File: src/rtl/dmem_arbiter.sv
// dmem_arbiter: shares the single-port DataMem between the core and the loader.
// Optional DMEM_ARB_PERF_EN adds stall/grant performance counters.
module dmem_arbiter #(
    parameter int ADDR_W     = 32,
    parameter int DATA_W     = 32,
    parameter int STARVE_MAX = 4
) (
    input  logic              clk,
    input  logic              rst,
    input  logic              core_req,
    input  logic              core_we,
    input  logic [ADDR_W-1:0] core_addr,
    input  logic [DATA_W-1:0] core_wdata,
    output logic              core_gnt,
    output logic              core_rvalid,
    output logic [DATA_W-1:0] core_rdata,
    input  logic              ldr_req,
    input  logic              ldr_we,
    input  logic [ADDR_W-1:0] ldr_addr,
    input  logic [DATA_W-1:0] ldr_wdata,
    input  logic              ldr_lock,
    output logic              ldr_gnt,
    output logic              ldr_rvalid,
    output logic [DATA_W-1:0] ldr_rdata,
    output logic              mem_en,
    output logic              mem_we,
    output logic [ADDR_W-1:0] mem_addr,
    output logic [DATA_W-1:0] mem_wdata,
    input  logic [DATA_W-1:0] mem_rdata
`ifdef DMEM_ARB_PERF_EN
    ,
    output logic [15:0]       core_stall_cnt,
    output logic [15:0]       ldr_grant_cnt
`endif
);

    localparam int SW = $clog2(STARVE_MAX + 1);
    localparam logic [SW-1:0] S_MAX = SW'(STARVE_MAX);

    typedef enum logic {ARB, LOCKED} state_t;
    typedef enum logic [1:0] {OWN_NONE, OWN_CORE, OWN_LDR} owner_t;

    state_t        state, state_nxt;
    owner_t        rd_owner, rd_owner_nxt;
    logic [SW-1:0] starve_cnt, starve_nxt;
    logic          core_win, ldr_win;

    // Arbitration and lock next-state; no grants while in reset
    always_comb begin
        core_win  = 1'b0;
        ldr_win   = 1'b0;
        state_nxt = state;
        if (!rst) begin
            case (state)
                ARB: begin
                    if (ldr_req && (!core_req || starve_cnt == S_MAX))
                        ldr_win = 1'b1;
                    else if (core_req)
                        core_win = 1'b1;
                end
                LOCKED: ldr_win = ldr_req;
                default: ldr_win = 1'b0;
            endcase
            if (ldr_win)
                state_nxt = ldr_lock ? LOCKED : ARB;
            else if (!ldr_req)
                state_nxt = ARB;
        end
    end

    assign core_gnt = core_win;
    assign ldr_gnt  = ldr_win;

    // Memory port follows the winner in the same cycle
    always_comb begin
        mem_en    = core_win | ldr_win;
        mem_we    = 1'b0;
        mem_addr  = '0;
        mem_wdata = '0;
        if (core_win) begin
            mem_we    = core_we;
            mem_addr  = core_addr;
            mem_wdata = core_wdata;
        end else if (ldr_win) begin
            mem_we    = ldr_we;
            mem_addr  = ldr_addr;
            mem_wdata = ldr_wdata;
        end
    end

    // Starvation count and read-owner tracking for the next cycle
    always_comb begin
        starve_nxt = '0;
        if (ldr_req && !ldr_win)
            starve_nxt = (starve_cnt == S_MAX) ? S_MAX : starve_cnt + 1'b1;
        rd_owner_nxt = OWN_NONE;
        if (core_win && !core_we)
            rd_owner_nxt = OWN_CORE;
        else if (ldr_win && !ldr_we)
            rd_owner_nxt = OWN_LDR;
    end

    // State registers; reset drops any pending read return
    always_ff @(posedge clk) begin
        if (rst) begin
            state      <= ARB;
            starve_cnt <= '0;
            rd_owner   <= OWN_NONE;
        end else begin
            state      <= state_nxt;
            starve_cnt <= starve_nxt;
            rd_owner   <= rd_owner_nxt;
        end
    end

    assign core_rvalid = !rst && (rd_owner == OWN_CORE);
    assign ldr_rvalid  = !rst && (rd_owner == OWN_LDR);
    assign core_rdata  = mem_rdata;
    assign ldr_rdata   = mem_rdata;

`ifdef DMEM_ARB_PERF_EN
    // Saturating performance counters
    always_ff @(posedge clk) begin
        if (rst) begin
            core_stall_cnt <= '0;
            ldr_grant_cnt  <= '0;
        end else begin
            if (core_req && !core_win && core_stall_cnt != 16'hFFFF)
                core_stall_cnt <= core_stall_cnt + 16'd1;
            if (ldr_win && ldr_grant_cnt != 16'hFFFF)
                ldr_grant_cnt <= ldr_grant_cnt + 16'd1;
        end
    end
`endif

endmodule
File: config.mk
export PLATFORM = asap7
export DESIGN_NAME = dmem_arbiter
export DESIGN_NICKNAME = d
export VERILOG_FILES = /design/src/rtl/dmem_arbiter.sv
export SDC_FILE = /design/constraint.sdc
export NUM_CORES = 1
export LEC_CHECK = 0
export ABC_CLOCK_PERIOD_IN_PS = 590
export BUFFER_PORTS_ARGS = -buffer_cell BUFx3_ASAP7_75t_R
export CORE_ASPECT_RATIO = 1.4
export CORE_UTILIZATION = 36
export CORNER = WC
export CTS_BUF_LIST = BUFx8_ASAP7_75t_R BUFx16f_ASAP7_75t_R
export DETAILED_ROUTE_END_ITERATION = 16
export GPL_ROUTABILITY_DRIVEN = 0
export PLACE_DENSITY = 0.88
export SLEW_MARGIN = 20
export SYNTH_ARGS = -nofsm -noshare
export SYNTH_HDL_FRONTEND = slang
export SYNTH_SLANG_ARGS = --single-unit
File: constraint.sdc
# times in ps, capacitances in fF
create_clock -name clk -period 590 [get_ports clk]
set_input_delay 59 -clock clk [delete_from_list [all_inputs] [get_ports clk]]
set_output_delay 59 -clock clk [all_outputs]
set_load 5 [all_outputs]
==> results of run 1 <==
## sequential cells by signal (all words and copies together) (netlist names)
name        count
rd_owner        2
starve_cnt      3
state           1
## worst max-delay path by stage
stage,startpoint,endpoint,slack [ps],cells past startpoint
after floorplan,starve_cnt[0],mem_addr[20],150,8
after detailed placement,starve_cnt[0],mem_addr[20],84,6
final,starve_cnt[0],ldr_gnt,26,6
after CTS,starve_cnt[0],mem_addr[20],20,6
after global placement,starve_cnt[0],ldr_gnt,93,6
after global routing,starve_cnt[0],mem_addr[20],5,6
## placed cells by master, fill, tap and decap left out, drive strengths merged
| cell | synthesis | routed |
|---|---|---|
| AND2 | 2 | 2 |
| AND3 | 111 | 111 |
| AND4 | 1 | 1 |
| AO21 | 54 | 54 |
| AO32 | 13 | 13 |
| BUF | 108 | 216 |
| DFFHQN | 6 | 6 |
| INV | 8 | 8 |
| NAND2 | 2 | 2 |
| NOR2 | 1 | 1 |
| OAI21 | 1 | 1 |
| OR3 | 1 | 1 |
| OR4 | 1 | 1 |
| XOR2 | 1 | 1 |
## power by group through the flow
stage	registers, uW	clock network, uW	logic (uW)
6_report	10.1	17.0	68.2
5_1_grt	10.1	17.5	70.5
4_1_cts	10.1	17.1	67.9
3_5_place_dp	10.3	0	67.8
3_3_place_gp	10.3	0	66.7
2_1_floorplan	10.3	0	54.6
## layout make-up
cell class | instances | area, sq um | share of cell area, %
Multi-Input combinational cell | 188 | 17.0 | 41.4
Tap cell | 74 | 2.16 | 5.25
Inverter | 8 | 0.408 | 0.993
Clock buffer | 3 | 0.525 | 1.28
Sequential cell | 6 | 1.75 | 4.25
Timing Repair Buffer | 213 | 19.3 | 46.8
## metrics by stage
step / util [%] / hold WS (ps)
6_report: 56.1 / 16.2
5_1_grt: 56.1 / 18.1
4_1_cts: 55.4 / 16.1
3_5_place_dp: 54.7 / 78.1
3_3_place_gp: 54.2 / 77.8
2_1_floorplan: - / 54.3
## worst max-delay path: cells and delay by family, from the launching register on
kind,cells,cell delay [ps]
simple gates,3,227
flops,1,99
buf+inv,3,115
## cell families (layout without fill, tap and decap cells)
group | after synthesis | count (layout)
buf+inv | 116 | 224
simple gates | 119 | 119
xor+xnor | 1 | 1
flops | 6 | 6
compound gates | 68 | 68
## per-layer routing
metal | share of wire (%) | track usage, %
M2 | 28 | 17.0
M4 | 14 | 4.89
M7 | 0 | 0
M5 | 14 | 7.32
M3 | 43 | 18.8
M6 | 0.20 | 0.387
## cells in the mapped netlist (all sizes together)
cell type  count
OR3            1
OAI21          1
NOR2           1
XOR2           1
BUF          108
AND4           1
AO32          13
AND2           2
DFFHQN         6
NAND2          2
INV            8
AND3         111
AO21          54
OR4            1
==> run_summary.xml, run 1 <==
<?xml version="1.0" encoding="UTF-8"?>
<metrics>
  <group name="run_status">
    <metric name="outcome" unit="">finished clean</metric>
  </group>
  <group name="clocking">
    <metric name="cts_hold_buffers" unit="">0</metric>
    <metric name="cts_num_sinks" unit="">6</metric>
    <metric name="tritoncts" unit="">built</metric>
    <metric name="clock_tree.buffer_depth" unit="">2</metric>
    <metric name="worst_skew_pair.late_latency" unit="ps">58</metric>
    <metric name="ctsHtreeMaxLevel" unit="">1</metric>
    <metric name="clock-root-buffer" unit="">BUFx8_ASAP7_75t_R</metric>
    <metric name="cts.repair.resized" unit="">0</metric>
    <metric name="cts_post_setup_buffers_inserted" unit="">0</metric>
    <metric name="cts_made_buffers" unit="">3</metric>
    <metric name="clk_transition_reported_paths" unit="ps">14</metric>
  </group>
  <group name="timing">
    <metric name="setup_viol_count_final" unit="">0</metric>
    <metric name="max_freq" unit="MHz">1770</metric>
    <metric name="max_slew.worst_pin.slew" unit="ps">207</metric>
    <metric name="fin_skew" unit="ps">1.01</metric>
    <metric name="rsz_0062_raised_after_global_routing" unit="">false</metric>
    <metric name="final_period_minus_worst_setup_slack" unit="ps">564</metric>
    <metric name="hold_viol" unit="">0</metric>
    <metric name="timing.final.ws_setup" unit="ps">26.2</metric>
    <metric name="timing.final.crit_share" unit="%">95.6</metric>
    <metric name="timing.setup.tns" unit="ps">0</metric>
    <metric name="max-slew-margin-rel" unit="%">35.3</metric>
    <metric name="timing_max_transition_violations_final" unit="">0</metric>
  </group>
  <group name="hold_path">
    <metric name="whs_path_depth" unit="">2</metric>
    <metric name="hold_class" unit="">input port to flip-flop</metric>
    <metric name="hold_path_startpoint" unit="">core_we</metric>
    <metric name="worstHoldEndpoint" unit="">rd_owner[0]</metric>
  </group>
  <group name="placement">
    <metric name="post-place-ws" unit="ps">84.1</metric>
    <metric name="detailedPlacementHpwl" unit="microns">782</metric>
    <metric name="placedCellCount" unit="">487</metric>
    <metric name="placement.cell_area" unit="sq um">40.1</metric>
    <metric name="number_of_buffers_added_on_ports" unit="">204</metric>
  </group>
  <group name="pwr">
    <metric name="power.share.sequential" unit="%">10.6</metric>
    <metric name="post_layout_total_power" unit="uW">95.3</metric>
    <metric name="share_comb_of_total_power" unit="%">71.6</metric>
    <metric name="max-vdd-ir-drop" unit="uV">599</metric>
    <metric name="p_sw" unit="uW">35.6</metric>
    <metric name="total_power_density_per_cell_area" unit="nW/um^2">2320</metric>
    <metric name="power.internal" unit="uW">59.1</metric>
    <metric name="leakage_power" unit="uW">0.606</metric>
    <metric name="power.switching_fraction" unit="%">37.4</metric>
    <metric name="power.share.clock" unit="%">17.8</metric>
  </group>
  <group name="drt">
    <metric name="m3WireLength" unit="microns">425</metric>
    <metric name="wirelength_m2" unit="microns">271</metric>
    <metric name="number_of_optimization_iterations_in_the_first_detailed_route_pass" unit="">4</metric>
    <metric name="first_iter_violations" unit="">122</metric>
    <metric name="ant_nets" unit="">0</metric>
    <metric name="number_of_remaining_drc_errors" unit="">0</metric>
    <metric name="detailroute.via_count" unit="">3266</metric>
    <metric name="wl_m4" unit="microns">140</metric>
    <metric name="vias_per_cell" unit="">6.64</metric>
    <metric name="wl_per_cell" unit="microns">1.99</metric>
    <metric name="drt-total-wl" unit="microns">979</metric>
  </group>
  <group name="synthesis">
    <metric name="synthesis.instances" unit="">310</metric>
    <metric name="synth.yosys.seq_area_share" unit="%">6.39</metric>
    <metric name="main_combinational_cell_family_by_area_after_synthesis" unit="">simple AND/OR/NAND/NOR gates</metric>
    <metric name="synth_area" unit="sq um">27.4</metric>
    <metric name="synth_simple_gate_area_share" unit="%">38.3</metric>
    <metric name="netlist-cell-type-count" unit="">19</metric>
    <metric name="yosys.area.top_type" unit="">AND3x1_ASAP7_75t_R</metric>
    <metric name="synth_compound_gate_area_share" unit="%">23.2</metric>
    <metric name="synth-xor-area-share" unit="%">0.585</metric>
    <metric name="post_synthesis_register_bit_count" unit="">6</metric>
    <metric name="post_synth_main_area_contributors" unit="">AND3x1_ASAP7_75t_R (35%), BUFx2_ASAP7_75t_R (26%), AO21x1_ASAP7_75t_R (17%)</metric>
    <metric name="postSynthNetCount" unit="">477</metric>
    <metric name="ys_warn_count" unit="">1</metric>
    <metric name="syn_avg_cell_area" unit="sq um">0.0884</metric>
    <metric name="synth-adder-area-share" unit="%">0</metric>
    <metric name="netlist.area_leader.share" unit="%">35.4</metric>
  </group>
  <group name="critical_path">
    <metric name="regToRegStartpoint" unit="">starve_cnt[0]</metric>
    <metric name="critPathMaxFanout" unit="">53</metric>
    <metric name="worstReg2RegEnd" unit="">rd_owner[1]</metric>
    <metric name="crit_required" unit="ps">531</metric>
    <metric name="worstSetupPathType" unit="">flip-flop to output pin</metric>
    <metric name="crit_slowest_cell" unit="">DFFHQNx1_ASAP7_75t_R</metric>
    <metric name="worst_setup_path_end_kind" unit="">output pin</metric>
    <metric name="cp_slowest_stage_delay" unit="ps">99</metric>
    <metric name="rr_worst_depth" unit="">5</metric>
    <metric name="ff2ff_setup_slack" unit="ps">161</metric>
    <metric name="cp_startpoint_kind" unit="">flip-flop</metric>
    <metric name="crit_path_cell_trace" unit="">INVx1 &gt; OR4x1 &gt; BUFx6f &gt; NAND2x1 &gt; AND2x2 &gt; BUFx3</metric>
    <metric name="cp_data_arrival_time" unit="ps">505</metric>
  </group>
  <group name="finish">
    <metric name="fillCellCount" unit="">407</metric>
    <metric name="area_growth_syn_to_layout" unit="%">50.1</metric>
    <metric name="post-route-cell-area" unit="sq um">41.1</metric>
    <metric name="diodes" unit="">0</metric>
    <metric name="nNetsFinal" unit="">587</metric>
    <metric name="instances_no_fill" unit="">492</metric>
    <metric name="drive_gt1_share" unit="%">53.3</metric>
  </group>
  <group name="global_routing">
    <metric name="grt_start_max_net_pins" unit="">72</metric>
    <metric name="grt_util_all_layers" unit="%">9.74</metric>
    <metric name="grt.overflow.total" unit="">0</metric>
    <metric name="first_global_vias" unit="">3256</metric>
    <metric name="global_route_wire_length_before_repair" unit="microns">1470</metric>
  </group>
  <group name="die">
    <metric name="floorplan.initialDensity" unit="%">37.3</metric>
    <metric name="rows" unit="">37</metric>
    <metric name="die_area" unit="sq um">115</metric>
    <metric name="coreArea" unit="sq um">73.4</metric>
    <metric name="floorplan.die.height" unit="microns">12.3</metric>
    <metric name="io_pins" unit="">301</metric>
    <metric name="width_of_the_chip" unit="microns">9.37</metric>
  </group>
  <group name="flow_run">
    <metric name="timing.max_cap.violations" unit="">0</metric>
  </group>
</metrics>
(Power assumes the default switching activity.)
==> inputs of run 2 (changes only) <==
--- a/config.mk
+++ b/config.mk
@@ -9,2 +9,3 @@
 export BUFFER_PORTS_ARGS = -buffer_cell BUFx3_ASAP7_75t_R
+export CAP_MARGIN = 20
 export CORE_ASPECT_RATIO = 1.4
--- a/constraint.sdc
+++ b/constraint.sdc
@@ -4,2 +4,2 @@
 set_output_delay 59 -clock clk [all_outputs]
-set_load 5 [all_outputs]
+set_load 1 [all_outputs]
==> run 2 against run 1 <==
Against the previous run: utilization about the same; maximum frequency is 2.9% higher; worst hold slack gained 0.48 ps; combinational power shrank 20%; sequential share of layout area barely moved; highest routed layer unchanged; wire length is 2.3% higher; largest power group unchanged; design area hardly changed; clock power barely moved; die area unchanged; global-route usage barely moved; first-iteration DRC count shrank 2.5%.
==> run_summary.xml, run 2 (same netlist as run 1, synthesis figures left out) <==
<?xml version="1.0" encoding="UTF-8"?>
<metrics>
  <group name="critical_path">
    <metric name="crit_path_cell_trace" unit="">INVx1 &gt; OR4x1 &gt; NAND2x2 &gt; BUFx6f &gt; AO21x1 &gt; BUFx3</metric>
    <metric name="crit_required" unit="ps">531</metric>
    <metric name="cp_slowest_stage_delay" unit="ps">99</metric>
    <metric name="crit_slowest_cell" unit="">DFFHQNx1_ASAP7_75t_R</metric>
    <metric name="critPathMaxFanout" unit="">30</metric>
    <metric name="worstSetupPathType" unit="">flip-flop to output pin</metric>
    <metric name="worst_setup_path_end_kind" unit="">output pin</metric>
    <metric name="cp_startpoint_kind" unit="">flip-flop</metric>
    <metric name="cp_data_arrival_time" unit="ps">489</metric>
  </group>
  <group name="die">
    <metric name="floorplan.die.height" unit="microns">12.3</metric>
    <metric name="die_area" unit="sq um">115</metric>
    <metric name="rows" unit="">37</metric>
    <metric name="floorplan.initialDensity" unit="%">37.3</metric>
    <metric name="width_of_the_chip" unit="microns">9.37</metric>
    <metric name="io_pins" unit="">301</metric>
    <metric name="coreArea" unit="sq um">73.4</metric>
  </group>
  <group name="pwr">
    <metric name="total_power_density_per_cell_area" unit="nW/um^2">1990</metric>
    <metric name="p_sw" unit="uW">22.7</metric>
    <metric name="power.internal" unit="uW">58.5</metric>
    <metric name="power.share.clock" unit="%">21.1</metric>
    <metric name="max-vdd-ir-drop" unit="uV">480</metric>
    <metric name="power.switching_fraction" unit="%">27.8</metric>
    <metric name="power.share.sequential" unit="%">12.3</metric>
    <metric name="leakage_power" unit="uW">0.606</metric>
    <metric name="share_comb_of_total_power" unit="%">66.6</metric>
  </group>
  <group name="finish">
    <metric name="drive_gt1_share" unit="%">53.6</metric>
    <metric name="nNetsFinal" unit="">587</metric>
    <metric name="max_flop_register" unit="">starve_cnt</metric>
    <metric name="layout.cells.most_common" unit="">BUFx3_ASAP7_75t_R</metric>
    <metric name="layout.cells.most_common_list" unit="">BUFx3_ASAP7_75t_R (205), AND3x1_ASAP7_75t_R (111), AO21x1_ASAP7_75t_R (53), AO32x1_ASAP7_75t_R (13)</metric>
    <metric name="largest_register_ff_count" unit="">3</metric>
    <metric name="area_growth_syn_to_layout" unit="%">50.2</metric>
    <metric name="diodes" unit="">0</metric>
    <metric name="postLayoutCoreUtil" unit="%">56.1</metric>
    <metric name="fillCellCount" unit="">428</metric>
    <metric name="final-seq-area" unit="sq um">1.75</metric>
    <metric name="registers_with_the_most_flip_flops" unit="">starve_cnt x3, rd_owner x2, state x1</metric>
    <metric name="post-route-cell-area" unit="sq um">41.1</metric>
    <metric name="multiInputGateArea" unit="sq um">17.1</metric>
  </group>
  <group name="drt">
    <metric name="ant_nets" unit="">0</metric>
    <metric name="vias_per_cell" unit="">6.82</metric>
    <metric name="detailroute.via_count" unit="">3354</metric>
    <metric name="number_of_remaining_drc_errors" unit="">0</metric>
    <metric name="drt-total-wl" unit="microns">1000</metric>
    <metric name="number_of_optimization_iterations_in_the_first_detailed_route_pass" unit="">4</metric>
    <metric name="first_iter_violations" unit="">119</metric>
    <metric name="wl_per_cell" unit="microns">2.04</metric>
  </group>
  <group name="timing">
    <metric name="rsz_0062_raised_after_global_routing" unit="">false</metric>
    <metric name="timing.final.ws_setup" unit="ps">42.0</metric>
    <metric name="fin_skew" unit="ps">0.977</metric>
    <metric name="max-slew-margin-rel" unit="%">48.3</metric>
    <metric name="setup_viol_count_final" unit="">0</metric>
    <metric name="timing.final.crit_share" unit="%">92.9</metric>
    <metric name="max_freq" unit="MHz">1820</metric>
    <metric name="final_period_minus_worst_setup_slack" unit="ps">548</metric>
    <metric name="timing_max_transition_violations_final" unit="">0</metric>
    <metric name="timing.setup.tns" unit="ps">0</metric>
    <metric name="max_slew.worst_pin.slew" unit="ps">165</metric>
    <metric name="hold_viol" unit="">0</metric>
  </group>
  <group name="clocking">
    <metric name="clk_transition_reported_paths" unit="ps">14</metric>
    <metric name="cts_hold_buffers" unit="">0</metric>
    <metric name="ctsHtreeMaxLevel" unit="">1</metric>
    <metric name="worst_skew_pair.late_latency" unit="ps">58</metric>
    <metric name="cts_made_buffers" unit="">3</metric>
    <metric name="cts_num_sinks" unit="">6</metric>
    <metric name="clock_tree.buffer_depth" unit="">2</metric>
    <metric name="tritoncts" unit="">built</metric>
    <metric name="clock-root-buffer" unit="">BUFx8_ASAP7_75t_R</metric>
  </group>
  <group name="global_routing">
    <metric name="grt.overflow.total" unit="">0</metric>
    <metric name="first_global_vias" unit="">3234</metric>
    <metric name="grt_util_all_layers" unit="%">9.75</metric>
    <metric name="global_route_wire_length_before_repair" unit="microns">1470</metric>
    <metric name="grt_start_max_net_pins" unit="">72</metric>
  </group>
  <group name="placement">
    <metric name="detailedPlacementHpwl" unit="microns">788</metric>
    <metric name="placement.cell_area" unit="sq um">40.0</metric>
    <metric name="number_of_buffers_added_on_ports" unit="">204</metric>
    <metric name="post-place-ws" unit="ps">75.9</metric>
  </group>
  <group name="hold_path">
    <metric name="hold_class" unit="">input port to flip-flop</metric>
  </group>
  <group name="flow_run">
    <metric name="timing.max_cap.violations" unit="">0</metric>
  </group>
  <group name="run_status">
    <metric name="outcome" unit="">finished clean</metric>
  </group>
</metrics>
## run 2: stage by stage
step                      power (uW)  hold slack, ps  cells
after global placement          63.1            77.9    485
after floorplan                 42.4            54.3    310
after global routing            84.6            17.2    492
final                           81.8            16.7    492
after CTS                       81.5            15.5    490
after detailed placement        64.1            78.4    487
## run 2: area by class of cell
type	instances	area share, %
Clock buffer	3	1.28
Inverter	8	0.992
Multi-Input combinational cell	188	41.5
Sequential cell	6	4.25
Tap cell	74	5.24
Timing Repair Buffer	213	46.7
## run 2: metal layers
layer | GRT usage, % | wire length (microns)
M7 | 0 | 0
M6 | 0.387 | 2
M5 | 7.25 | 124
M4 | 4.64 | 141
M3 | 18.9 | 449
M2 | 17.2 | 285
## run 2: power by group through the flow
stage	sequential (uW)	combinational [uW]	clock, uW
6_report	10.1	54.5	17.3
5_1_grt	10.1	56.6	17.9
4_1_cts	10.1	53.9	17.5
3_5_place_dp	10.3	53.8	0
3_3_place_gp	10.3	52.8	0
2_1_floorplan	10.3	32.1	0
## run 2: path summary, 6_finish.rpt
path,start,slack [ps],end,cells past startpoint
setup / recovery,starve_cnt[0],42,mem_wdata[10],6
hold / removal,core_we,17,rd_owner[0],2
setup reg to reg,starve_cnt[0],175,rd_owner[1],5
hold reg to reg,starve_cnt[2],108,starve_cnt[2],2
## run 2: repair_timing
| item | 4_1_cts | 5_1_grt |
|---|---|---|
| endpoints found under the hold margin | 0 | 0 |
| setup buffers | 0 | 0 |
| resized for setup | 0 | 1 |
| endpoints found under the setup margin | 0 | 13 |
## run 2: worst max-delay path: cells and delay by family (launching register included)
family	cells	cell delay, ps
compound gates	1	40
flops	1	99
simple gates	2	158
buf+inv	3	121
==> inputs of run 3 (changes only) <==
--- a/config.mk
+++ b/config.mk
@@ -17,2 +17,3 @@
 export PLACE_DENSITY = 0.88
+export REMOVE_ABC_BUFFERS = 1
 export SLEW_MARGIN = 20
==> constraint.sdc (replaced) <==
# times in ps, capacitances in fF
create_clock -name clk -period 590 [get_ports clk]
set_input_delay 118 -clock clk [delete_from_list [all_inputs] [get_ports clk]]
set_output_delay 118 -clock clk [all_outputs]
set_load 1 [all_outputs]
==> run 3 against run 2 <==
Against the previous run: sequential cell count is the same; clock power barely moved; clock skew up 0.31 ps; design area decreased by 1.6%; die area stayed put; cell count stayed put; critical path depth stayed put; utilization decreased by 0.89 points; sequential power about the same; global-route usage grew 3.9 points; maximum frequency is 3.7% lower; sequential share of layout area rose by 0.069 points; critical path type unchanged; largest cell class unchanged.
==> run_summary.xml, run 3 (same netlist as run 1, synthesis figures left out) <==
<?xml version="1.0" encoding="UTF-8"?>
<metrics>
  <group name="finish">
    <metric name="largest_register_ff_count" unit="">3</metric>
    <metric name="layout.cells.most_common" unit="">BUFx3_ASAP7_75t_R</metric>
    <metric name="drive_gt1_share" unit="%">53.3</metric>
    <metric name="layout.cells.most_common_list" unit="">BUFx3_ASAP7_75t_R (209), AND3x1_ASAP7_75t_R (111), AO21x1_ASAP7_75t_R (53), AO32x1_ASAP7_75t_R (13)</metric>
    <metric name="nNetsFinal" unit="">587</metric>
    <metric name="multiInputGateArea" unit="sq um">17.0</metric>
    <metric name="final-seq-area" unit="sq um">1.75</metric>
    <metric name="area_growth_syn_to_layout" unit="%">47.8</metric>
    <metric name="diodes" unit="">0</metric>
    <metric name="fillCellCount" unit="">449</metric>
    <metric name="registers_with_the_most_flip_flops" unit="">starve_cnt x3, rd_owner x2, state x1</metric>
    <metric name="max_flop_register" unit="">starve_cnt</metric>
  </group>
  <group name="critical_path">
    <metric name="worst_setup_path_end_kind" unit="">output pin</metric>
    <metric name="cp_startpoint_kind" unit="">flip-flop</metric>
    <metric name="regToRegStartpoint" unit="">starve_cnt[0]</metric>
    <metric name="critical_path.endpoint" unit="">mem_addr[8]</metric>
    <metric name="crit_required" unit="ps">472</metric>
    <metric name="cp_data_arrival_time" unit="ps">451</metric>
    <metric name="rr_worst_depth" unit="">4</metric>
    <metric name="worstSetupPathType" unit="">flip-flop to output pin</metric>
    <metric name="ff2ff_setup_slack" unit="ps">218</metric>
    <metric name="worstReg2RegEnd" unit="">rd_owner[1]</metric>
    <metric name="critPathMaxFanout" unit="">23</metric>
    <metric name="startpoint" unit="">starve_cnt[0]</metric>
  </group>
  <group name="clocking">
    <metric name="tritoncts" unit="">built</metric>
    <metric name="worst_skew_pair.late_latency" unit="ps">58</metric>
    <metric name="cts_made_buffers" unit="">3</metric>
    <metric name="clock-root-buffer" unit="">BUFx8_ASAP7_75t_R</metric>
    <metric name="cts_num_sinks" unit="">6</metric>
    <metric name="ctsHtreeMaxLevel" unit="">1</metric>
    <metric name="clk_transition_reported_paths" unit="ps">14</metric>
    <metric name="cts_post_setup_buffers_inserted" unit="">0</metric>
    <metric name="clock_tree.buffer_depth" unit="">2</metric>
  </group>
  <group name="placement">
    <metric name="number_of_buffers_added_on_ports" unit="">204</metric>
    <metric name="detailedPlacementHpwl" unit="microns">1170</metric>
  </group>
  <group name="flow_run">
    <metric name="timing.max_cap.violations" unit="">0</metric>
  </group>
  <group name="pwr">
    <metric name="p_sw" unit="uW">22.4</metric>
    <metric name="power.switching_fraction" unit="%">27.8</metric>
    <metric name="power.share.sequential" unit="%">12.5</metric>
    <metric name="total_power_density_per_cell_area" unit="nW/um^2">1990</metric>
    <metric name="power.internal" unit="uW">57.6</metric>
    <metric name="leakage_power" unit="uW">0.590</metric>
    <metric name="post_layout_total_power" unit="uW">80.6</metric>
    <metric name="share_comb_of_total_power" unit="%">66.2</metric>
    <metric name="max-vdd-ir-drop" unit="uV">829</metric>
    <metric name="power.share.clock" unit="%">21.3</metric>
  </group>
  <group name="timing">
    <metric name="max-slew-margin-rel" unit="%">47.1</metric>
    <metric name="rsz_0062_raised_after_global_routing" unit="">false</metric>
    <metric name="setup_viol_count_final" unit="">0</metric>
    <metric name="timing.final.crit_share" unit="%">96.5</metric>
    <metric name="fin_skew" unit="ps">1.29</metric>
    <metric name="final_period_minus_worst_setup_slack" unit="ps">569</metric>
    <metric name="timing.setup.tns" unit="ps">0</metric>
    <metric name="timing_max_transition_violations_final" unit="">0</metric>
    <metric name="hold_viol" unit="">0</metric>
    <metric name="max_freq" unit="MHz">1760</metric>
    <metric name="max_slew.worst_pin.slew" unit="ps">169</metric>
  </group>
  <group name="die">
    <metric name="coreArea" unit="sq um">73.4</metric>
    <metric name="width_of_the_chip" unit="microns">9.37</metric>
    <metric name="die_area" unit="sq um">115</metric>
    <metric name="rows" unit="">37</metric>
    <metric name="floorplan.initialDensity" unit="%">37.3</metric>
    <metric name="io_pins" unit="">301</metric>
    <metric name="floorplan.die.height" unit="microns">12.3</metric>
  </group>
  <group name="global_routing">
    <metric name="grt.overflow.total" unit="">0</metric>
    <metric name="grt_start_max_net_pins" unit="">72</metric>
    <metric name="first_global_vias" unit="">3328</metric>
    <metric name="global_route_wire_length_before_repair" unit="microns">1910</metric>
    <metric name="grt_util_all_layers" unit="%">13.6</metric>
  </group>
  <group name="drt">
    <metric name="ant_nets" unit="">0</metric>
    <metric name="first_iter_violations" unit="">94</metric>
    <metric name="drt-total-wl" unit="microns">1350</metric>
    <metric name="wl_per_cell" unit="microns">2.74</metric>
    <metric name="wl_m4" unit="microns">301</metric>
    <metric name="vias_per_cell" unit="">6.74</metric>
    <metric name="detailroute.via_count" unit="">3314</metric>
    <metric name="wirelength_m2" unit="microns">291</metric>
    <metric name="m3WireLength" unit="microns">402</metric>
    <metric name="number_of_optimization_iterations_in_the_first_detailed_route_pass" unit="">4</metric>
    <metric name="number_of_remaining_drc_errors" unit="">0</metric>
  </group>
  <group name="run_status">
    <metric name="outcome" unit="">finished clean</metric>
  </group>
  <group name="hold_path">
    <metric name="hold_class" unit="">input port to flip-flop</metric>
  </group>
</metrics>
run 3: how the worst min path moves through the flow:
stage / startpoint / endpoint / slack [ps] / cells past startpoint
after detailed placement: starve_cnt[2] / starve_cnt[2] / 107 / 2
after CTS: core_we / rd_owner[0] / 77 / 2
after global placement: starve_cnt[2] / starve_cnt[2] / 103 / 2
after global routing: core_we / rd_owner[0] / 78 / 2
after floorplan: starve_cnt[2] / starve_cnt[2] / 100 / 2
final: core_we / rd_owner[0] / 77 / 2
run 3: per-layer routing:
metal  vias up  global-route usage, %  share of wire (%)
M7           -                      0                  0
M6           6                   3.76                2.8
M5          35                   17.7                 23
M4         220                   14.5                 22
M3         314                   17.7                 30
M2        1499                   18.8                 22
M1        1240                      -                  -
run 3: area by class of cell:
type	count	area share (%)
Clock buffer	3	1.30
Sequential cell	6	4.32
Inverter	8	1.01
Multi-Input combinational cell	188	42.1
Tap cell	74	5.33
Timing Repair Buffer	213	46.0
run 3: what timing repair did:
item / CTS / global route
hold buffers: 0 / 0
endpoints found under the setup margin: 0 / 29
endpoints found under the hold margin: 0 / 0
gates resized for setup: 0 / 1
run 3: critical path, stage by stage, from the launching register on:
cell and delay [ps]:
DFFHQNx1_ASAP7_75t_R 99, INVx1_ASAP7_75t_R 22, OR4x1_ASAP7_75t_R 83, BUFx2_ASAP7_75t_R 78, AND3x1_ASAP7_75t_R 42, AO21x1_ASAP7_75t_R 35
BUFx3_ASAP7_75t_R 29
run 3: stage by stage:
stage               utilization [%]  hold slack (ps)  worst slack, ps  cell area (sq um)  instances
finish                         55.2             76.6             20.7               40.5        492
floorplan                         -              100             -476               19.2        202
CTS                            55.2             76.9             11.7               40.5        492
detailed placement             54.5              107             34.1               39.9        489
global placement               54.5              103             37.8               39.9        489
global route                   55.2             78.1             4.05               40.5        492
run 3: power groups by stage:
stage / logic, uW / clock network (uW) / registers [uW]
2_1_floorplan: 22.7 / 0 / 10.3
3_3_place_gp: 53.1 / 0 / 10.3
3_5_place_dp: 53.4 / 0 / 10.3
4_1_cts: 53.5 / 17.2 / 10.1
5_1_grt: 55.7 / 17.7 / 10.1
6_report: 53.3 / 17.2 / 10.1
